### src/rtl/toothless_lsu_pkg.sv
// Shared LSU types: FSM state encoding and funct3 size/sign codes.
package toothless_lsu_pkg;

   typedef enum logic [1:0] {
      LSU_IDLE,
      LSU_WAIT_GNT,
      LSU_WAIT_RVALID
   } lsu_state_e;

   localparam logic [2:0] LSU_B  = 3'b000;
   localparam logic [2:0] LSU_H  = 3'b001;
   localparam logic [2:0] LSU_W  = 3'b010;
   localparam logic [2:0] LSU_BU = 3'b100;
   localparam logic [2:0] LSU_HU = 3'b101;

endpackage

### src/rtl/toothless_lsu_if.sv
// OBI-style data-memory bus: req/gnt address phase, rvalid response phase.
interface toothless_lsu_if;
   logic        req;
   logic        gnt;
   logic [31:0] addr;
   logic        we;
   logic [3:0]  be;
   logic [31:0] wdata;
   logic        rvalid;
   logic [31:0] rdata;
   logic        err;

   modport master (output req, addr, we, be, wdata, input gnt, rvalid, rdata, err);
   modport slave  (input req, addr, we, be, wdata, output gnt, rvalid, rdata, err);
endinterface

### src/rtl/toothless_lsu_align.sv
// Combinational lane steering for stores, extract/extend for loads, illegal-access detect.
// Zero latency; no flow control of its own.
module toothless_lsu_align
   import toothless_lsu_pkg::*;
(
   input  logic        st_we,
   input  logic [2:0]  st_funct3,
   input  logic [1:0]  st_off,
   input  logic [31:0] st_wdata,
   output logic [3:0]  be,
   output logic [31:0] lane_wdata,
   output logic        illegal,
   input  logic [2:0]  ld_funct3,
   input  logic [1:0]  ld_off,
   input  logic [31:0] mem_rdata,
   output logic [31:0] ld_data
);
   logic [15:0] lane;

   always_comb begin
      be         = 4'b0000;
      lane_wdata = st_wdata;
      illegal    = 1'b0;
      case (st_funct3)
         LSU_B, LSU_BU: begin
            be         = 4'b0001 << st_off;
            lane_wdata = {4{st_wdata[7:0]}};
         end
         LSU_H, LSU_HU: begin
            be         = 4'b0011 << st_off;
            lane_wdata = {2{st_wdata[15:0]}};
            illegal    = st_off[0];
         end
         LSU_W: begin
            be      = 4'b1111;
            illegal = (st_off != 2'b00);
         end
         default: illegal = 1'b1;
      endcase
      // Unsigned variants only exist for loads
      if (st_we && (st_funct3 == LSU_BU || st_funct3 == LSU_HU))
         illegal = 1'b1;
   end

   always_comb begin
      lane = 16'(mem_rdata >> {ld_off, 3'b000});
      case (ld_funct3)
         LSU_B:   ld_data = {{24{lane[7]}}, lane[7:0]};
         LSU_BU:  ld_data = {24'b0, lane[7:0]};
         LSU_H:   ld_data = {{16{lane[15]}}, lane[15:0]};
         LSU_HU:  ld_data = {16'b0, lane[15:0]};
         default: ld_data = mem_rdata;
      endcase
   end
endmodule

### src/rtl/toothless_lsu.sv
// RV32I load/store unit: one OBI transaction at a time, registered done/err/rdata.
// Zero-wait latency accept->done is 3 cycles; lsu_busy_o stalls the pipeline while not idle.
module toothless_lsu
   import toothless_lsu_pkg::*;
#(
   parameter int unsigned GNT_TIMEOUT = 0
)(
   input  logic        clk_i,
   input  logic        rst_ni,
   input  logic        lsu_req_i,
   input  logic        lsu_we_i,
   input  logic [2:0]  lsu_funct3_i,
   input  logic [31:0] lsu_addr_i,
   input  logic [31:0] lsu_wdata_i,
   output logic        lsu_busy_o,
   output logic        lsu_done_o,
   output logic        lsu_err_o,
   output logic [31:0] lsu_rdata_o,
   toothless_lsu_if.master data
);
   localparam int unsigned   CW       = (GNT_TIMEOUT > 1) ? $clog2(GNT_TIMEOUT) : 1;
   localparam logic [CW-1:0] CNT_LAST = CW'((GNT_TIMEOUT == 0) ? 32'd0 : GNT_TIMEOUT - 1);

   lsu_state_e  state;
   logic        req_q, we_q, done_q, err_q, late_ok_q;
   logic [31:0] addr_q, wdata_q, rdata_q;
   logic [3:0]  be_q;
   logic [2:0]  funct3_q;
   logic [1:0]  off_q;
   logic [CW-1:0] cnt_q;

   logic [3:0]  st_be;
   logic [31:0] st_wdata, ld_data;
   logic        illegal;

   toothless_lsu_align u_align (
      .st_we      (lsu_we_i),
      .st_funct3  (lsu_funct3_i),
      .st_off     (lsu_addr_i[1:0]),
      .st_wdata   (lsu_wdata_i),
      .be         (st_be),
      .lane_wdata (st_wdata),
      .illegal    (illegal),
      .ld_funct3  (funct3_q),
      .ld_off     (off_q),
      .mem_rdata  (data.rdata),
      .ld_data    (ld_data)
   );

   always_ff @(posedge clk_i) begin
      if (!rst_ni) begin
         state     <= LSU_IDLE;
         req_q     <= 1'b0;
         we_q      <= 1'b0;
         addr_q    <= '0;
         be_q      <= '0;
         wdata_q   <= '0;
         funct3_q  <= '0;
         off_q     <= '0;
         cnt_q     <= '0;
         done_q    <= 1'b0;
         err_q     <= 1'b0;
         rdata_q   <= '0;
         // A response belonging to an aborted transaction may still arrive
         late_ok_q <= 1'b1;
      end else begin
         done_q  <= 1'b0;
         err_q   <= 1'b0;
         rdata_q <= '0;
         case (state)
            LSU_IDLE: begin
               if (lsu_req_i) begin
                  late_ok_q <= 1'b0;
                  if (illegal) begin
                     done_q <= 1'b1;
                     err_q  <= 1'b1;
                  end else begin
                     state    <= LSU_WAIT_GNT;
                     req_q    <= 1'b1;
                     we_q     <= lsu_we_i;
                     addr_q   <= {lsu_addr_i[31:2], 2'b00};
                     be_q     <= st_be;
                     wdata_q  <= st_wdata;
                     funct3_q <= lsu_funct3_i;
                     off_q    <= lsu_addr_i[1:0];
                     cnt_q    <= '0;
                  end
               end
            end
            LSU_WAIT_GNT: begin
               if (data.gnt) begin
                  state <= LSU_WAIT_RVALID;
                  req_q <= 1'b0;
               end else if (GNT_TIMEOUT != 0 && cnt_q == CNT_LAST) begin
                  state  <= LSU_IDLE;
                  req_q  <= 1'b0;
                  done_q <= 1'b1;
                  err_q  <= 1'b1;
               end else if (GNT_TIMEOUT != 0) begin
                  cnt_q <= cnt_q + CW'(1);
               end
            end
            LSU_WAIT_RVALID: begin
               if (data.rvalid) begin
                  state   <= LSU_IDLE;
                  done_q  <= 1'b1;
                  err_q   <= data.err;
                  rdata_q <= (!we_q && !data.err) ? ld_data : 32'd0;
               end
            end
            default: state <= LSU_IDLE;
         endcase
      end
   end

   assign lsu_busy_o  = (state != LSU_IDLE);
   assign lsu_done_o  = done_q;
   assign lsu_err_o   = err_q;
   assign lsu_rdata_o = rdata_q;

   assign data.req   = req_q;
   assign data.addr  = addr_q;
   assign data.we    = we_q;
   assign data.be    = be_q;
   assign data.wdata = wdata_q;

   rvalid_unexpected: assert property (@(posedge clk_i) disable iff (!rst_ni)
      data.rvalid |-> (state == LSU_WAIT_RVALID) || (state == LSU_IDLE && late_ok_q));
endmodule
### src/flat_wrapper.sv
// flat-port wrapper written by rule: the top's interface ports become plain ports
module toothless_lsu_flat import toothless_lsu_pkg::*;
#(
   parameter int unsigned GNT_TIMEOUT = 0
)
  (clk_i, rst_ni, lsu_req_i, lsu_we_i, lsu_funct3_i, lsu_addr_i, lsu_wdata_i, lsu_busy_o, lsu_done_o, lsu_err_o, lsu_rdata_o, data_req, data_addr, data_we, data_be, data_wdata, data_gnt, data_rvalid, data_rdata, data_err);
  toothless_lsu_if data_i ();
  input  logic clk_i;
  input  logic rst_ni;
  input  logic lsu_req_i;
  input  logic lsu_we_i;
  input  logic [2:0] lsu_funct3_i;
  input  logic [31:0] lsu_addr_i;
  input  logic [31:0] lsu_wdata_i;
  output logic lsu_busy_o;
  output logic lsu_done_o;
  output logic lsu_err_o;
  output logic [31:0] lsu_rdata_o;
  output wire logic [$bits(data_i.req)-1:0] data_req;
  output wire logic [$bits(data_i.addr)-1:0] data_addr;
  output wire logic [$bits(data_i.we)-1:0] data_we;
  output wire logic [$bits(data_i.be)-1:0] data_be;
  output wire logic [$bits(data_i.wdata)-1:0] data_wdata;
  input wire logic [$bits(data_i.gnt)-1:0] data_gnt;
  input wire logic [$bits(data_i.rvalid)-1:0] data_rvalid;
  input wire logic [$bits(data_i.rdata)-1:0] data_rdata;
  input wire logic [$bits(data_i.err)-1:0] data_err;
  assign data_req = data_i.req;
  assign data_addr = data_i.addr;
  assign data_we = data_i.we;
  assign data_be = data_i.be;
  assign data_wdata = data_i.wdata;
  assign data_i.gnt = data_gnt;
  assign data_i.rvalid = data_rvalid;
  assign data_i.rdata = data_rdata;
  assign data_i.err = data_err;
  toothless_lsu #(.GNT_TIMEOUT(GNT_TIMEOUT)) u_core (.clk_i(clk_i), .rst_ni(rst_ni), .lsu_req_i(lsu_req_i), .lsu_we_i(lsu_we_i), .lsu_funct3_i(lsu_funct3_i), .lsu_addr_i(lsu_addr_i), .lsu_wdata_i(lsu_wdata_i), .lsu_busy_o(lsu_busy_o), .lsu_done_o(lsu_done_o), .lsu_err_o(lsu_err_o), .lsu_rdata_o(lsu_rdata_o), .data(data_i));
endmodule
### config.mk
export PLATFORM = ihp-sg13g2
export DESIGN_NAME = toothless_lsu_flat
export DESIGN_NICKNAME = d
export VERILOG_FILES = /design/src/rtl/toothless_lsu_pkg.sv /design/src/rtl/toothless_lsu_if.sv /design/src/rtl/toothless_lsu_align.sv /design/src/rtl/toothless_lsu.sv /design/src/flat_wrapper.sv
export SDC_FILE = /design/constraint.sdc
export NUM_CORES = 1
export LEC_CHECK = 0
export BUFFER_PORTS_ARGS = -buffer_cell sg13g2_buf_1
export CAP_MARGIN = 20
export CORE_MARGIN = 24
export CORE_UTILIZATION = 40
export CTS_CLUSTER_SIZE = 7
export DETAILED_ROUTE_END_ITERATION = 6
export PLACE_DENSITY = 0.66
export RECOVER_POWER = 25
export REMOVE_ABC_BUFFERS = 1
export SYNTH_ARGS = -nofsm -noshare
export SYNTH_HDL_FRONTEND = slang
export SYNTH_SLANG_ARGS = --single-unit
export TNS_END_PERCENT = 10
### constraint.sdc
create_clock -name clk_i -period 2.1 [get_ports clk_i]
set_clock_uncertainty 0.15 [all_clocks]
set_input_delay 0 -clock clk_i [delete_from_list [all_inputs] [get_ports clk_i]]
set_output_delay 0 -clock clk_i [all_outputs]
set_load 0.05 [all_outputs]
==> impl_metrics.json <==
{
  "n_tap_cell": 0,
  "clockBufferDepth": 2,
  "htreeDepth": 4,
  "clkPwrFrac_pct": 32.7,
  "postSynthCellCount": 608,
  "max-cap-violations": 0,
  "final_cells": 1089,
  "yosys_warnings": 1,
  "cts_buffers": 17,
  "overflow": 0,
  "drv_fanout": 1,
  "p_sw_mw": 0.979,
  "ir_drop_mv": 4.20,
  "placed_cells": 932,
  "fmax_ghz": 0.506,
  "ios": 211,
  "synth_flop_cell": "dfrbpq_1",
  "multi_input_area_um2": 3990,
  "regArea_um2": 5340,
  "yosys.cell_types.count": 27,
  "r2r-end": "u_core.lsu_rdata_o[2]",
  "hpwl_mm": 20.7,
  "reg2reg_setup_slack_ns": 0.13,
  "finalSetupTns_ns": 0,
  "fin_hold_ws_ns": 0.0678,
  "power_frac_seq_pct": 55.0,
  "drt_first_pass_iters": 4,
  "drtAntennaViolNets": 0,
  "fp.dieW_um": 207,
  "grt_pass1_wl_mm": 42.4,
  "viasPerCell": 5.18,
  "root_buffer": "buf_8",
  "slew_headroom_pct": 76.3,
  "synthDominantCellAreaShare_pct": 52.8,
  "worstHoldPathCells": 4,
  "path_max_fanout": 7,
  "num_vias": 5642,
  "clkLatencyLatePin_ns": 0.31,
  "fin_crit_ns": 1.97,
  "r2r_start": "u_core.off_q[0]",
  "r2r_cells": 7,
  "dp_slack_ns": 0.519,
  "grt_max_degree": 17,
  "port_buffers": 208,
  "finalNetCount": 1194,
  "antenna_found_initial": 0,
  "p_sw_share_pct": 18.4,
  "die_area_um2": 42800,
  "track_usage_pct": 8.85,
  "fillers": 1285,
  "synth-seq-cells": 109,
  "outcome": "complete, but fails checks",
  "core_um2": 24600,
  "antennaDiodeCount": 0,
  "drt-initial-drc-count": 281,
  "crit_required_ns": 2.13,
  "slew_violations": 0,
  "crit_type": "reg2reg",
  "power_mw": 5.32,
  "syn_avg_cell_area_um2": 16.6,
  "cts_sinks": 109,
  "drt_wl_total_mm": 28.1,
  "layout-drive-gt1-share_pct": 2.20,
  "syn_area_um2": 10100,
  "powerDensity_nw_per_um2": 351,
  "crit_arrival_ns": 2.01,
  "hp-start": "data_err",
  "synth_commonest_cells": "118 x a21oi_1, 109 x dfrbpq_1, 95 x nand2_1",
  "synth.area.top_cells": "dfrbpq_1 53%, a21oi_1 11%, nand2_1 6.8%, nand2b_1 6.4%, buf_8 3.5%",
  "grt_pass1_vias": 5940,
  "whs_endpoint": "u_core.lsu_rdata_o[20]",
  "violations": "fanout limit",
  "area_growth_syn_to_layout_pct": 49.7,
  "drc_errors": 0,
  "fin_ws_ns": 0.125,
  "yosysSeqAreaShare_pct": 52.8,
  "place.gp.congestion": 0.580,
  "yosysMostFrequentCell": "a21oi_1",
  "setup_viol": 0,
  "yosys.area.top_type": "dfrbpq_1",
  "start_util_pct": 41.1,
  "hold_path_class": "in2reg",
  "dieHeight_um": 207,
  "end_kind": "flip-flop",
  "pwr-share-comb_pct": 12.3,
  "cts.clk_slew.worst_paths_ns": 0.03,
  "internal-power_mw": 4.34,
  "hold_violations": 0,
  "wl_per_cell_um": 25.8,
  "timing.final.crit_share_pct": 94.0,
  "cts_tree": "built",
  "startpoint_type": "flip-flop",
  "p_leak_nw": 694,
  "worst_pin_slew_ns": 0.593,
  "rsz0062_at_grt": "false",
  "num_rows": 41
}
-- cells by family after synthesis --
group                  Yosys count  synth area share (%)
buffers and inverters           62                  7.61
muxes                           15                  2.69
DFF                            109                  52.8
and+or+nand+nor                258                  21.7
other                            2                 0.144
AOI/OAI and AO/OA              162                  15.0
-- worst max-delay path, stage by stage (launching register included) --
cell and delay (ns):
dfrbpq_1 0.24, buf_1 0.17, nor2_1 0.09, nor2_1 0.23, o21ai_1 0.11, dlygate4sd3_1 0.42, a21oi_1 0.08, dlygate4sd3_1 0.38
-- worst max-delay path by stage --
stage                     from                    end  slack, ns  depth (start not counted)
3_3_place_gp   lsu_funct3_i[1]    u_core.data.addr[4]       0.56                          9
2_1_floorplan  u_core.state[1]         u_core.data.we      -0.94                          4
5_1_grt        u_core.off_q[0]  u_core.lsu_rdata_o[2]       0.01                          7
4_1_cts        u_core.off_q[1]  u_core.lsu_rdata_o[6]       0.15                          8
3_5_place_dp     lsu_addr_i[0]   u_core.data.addr[26]       0.52                          9
6_report       u_core.off_q[0]  u_core.lsu_rdata_o[2]       0.13                          7
-- cell usage in the layout, fill, tap and decap left out, types with 2 or more instances in the layout --
master / n
buf_16: 16
and2_1: 27
buf_1: 270
inv_1: 10
nand3_1: 7
mux2_1: 15
nor2_1: 21
nor2b_1: 15
o21ai_1: 33
or4_1: 2
nand2b_1: 70
nand3b_1: 2
nor2b_2: 2
tielo: 2
nor3_1: 11
nand2_1: 95
tiehi: 109
a22oi_1: 3
dfrbpq_1: 109
dlygate4sd3_1: 137
nor4_2: 2
a221oi_1: 8
a21oi_1: 118
nor3_2: 2
-- final cells by class --
type,instances,share of cell area [%]
inverter,7,0.252
timing repair buffer,407,27.7
clock buffer,17,4.95
sequential,109,35.3
multi-input combinational,435,26.4
clock inverter,3,0.108
tie,111,5.32
-- flip-flops by register name (all words and copies together) (netlist names) --
| register | flops |
|---|---|
| u_core.data.be | 4 |
| u_core.lsu_err_o | 1 |
| u_core.lsu_done_o | 1 |
| u_core.data.addr | 30 |
| u_core.lsu_rdata_o | 32 |
| u_core.data.req | 1 |
| u_core.off_q | 2 |
| u_core.data.wdata | 32 |
| u_core.data.we | 1 |
| u_core.funct3_q | 3 |
| u_core.state | 2 |
-- power groups by stage --
stage | registers [mW] | clock network (mW) | logic, mW
detailed placement | 2.95 | 0 | 0.496
CTS | 2.93 | 1.76 | 0.641
global route | 2.93 | 1.84 | 0.709
global placement | 2.95 | 0 | 0.493
finish | 2.93 | 1.74 | 0.654
floorplan | 3.05 | 0 | 0.237
-- through the flow --
| stage | instance area (µm²) | utilization, % |
|---|---|---|
| floorplan | 10200 | - |
| global placement | 12100 | 49.3 |
| detailed placement | 12100 | 49.3 |
| CTS | 15100 | 61.5 |
| global route | 15100 | 61.5 |
| finish | 15100 | 61.5 |
-- repair_timing --
action / CTS / global route
resized for setup: 0 / 1
setup buffers: 0 / 0
setup endpoints to repair: 0 / 1
endpoints found under the hold margin: 109 / 0
hold buffers: 137 / 0
-- metal layers --
| layer | share of wire [%] | wire length, µm | global-route usage [%] | vias up |
|---|---|---|---|---|
| Metal2 | 53 | 15000 | 22.0 | 2578 |
| Metal5 | 0.068 | 19 | 0 | - |
| Metal4 | 1.5 | 416 | 0 | 2 |
| Metal1 | - | - | - | 2967 |
| Metal3 | 45 | 12700 | 14.2 | 95 |
(Power assumes the default switching activity.)
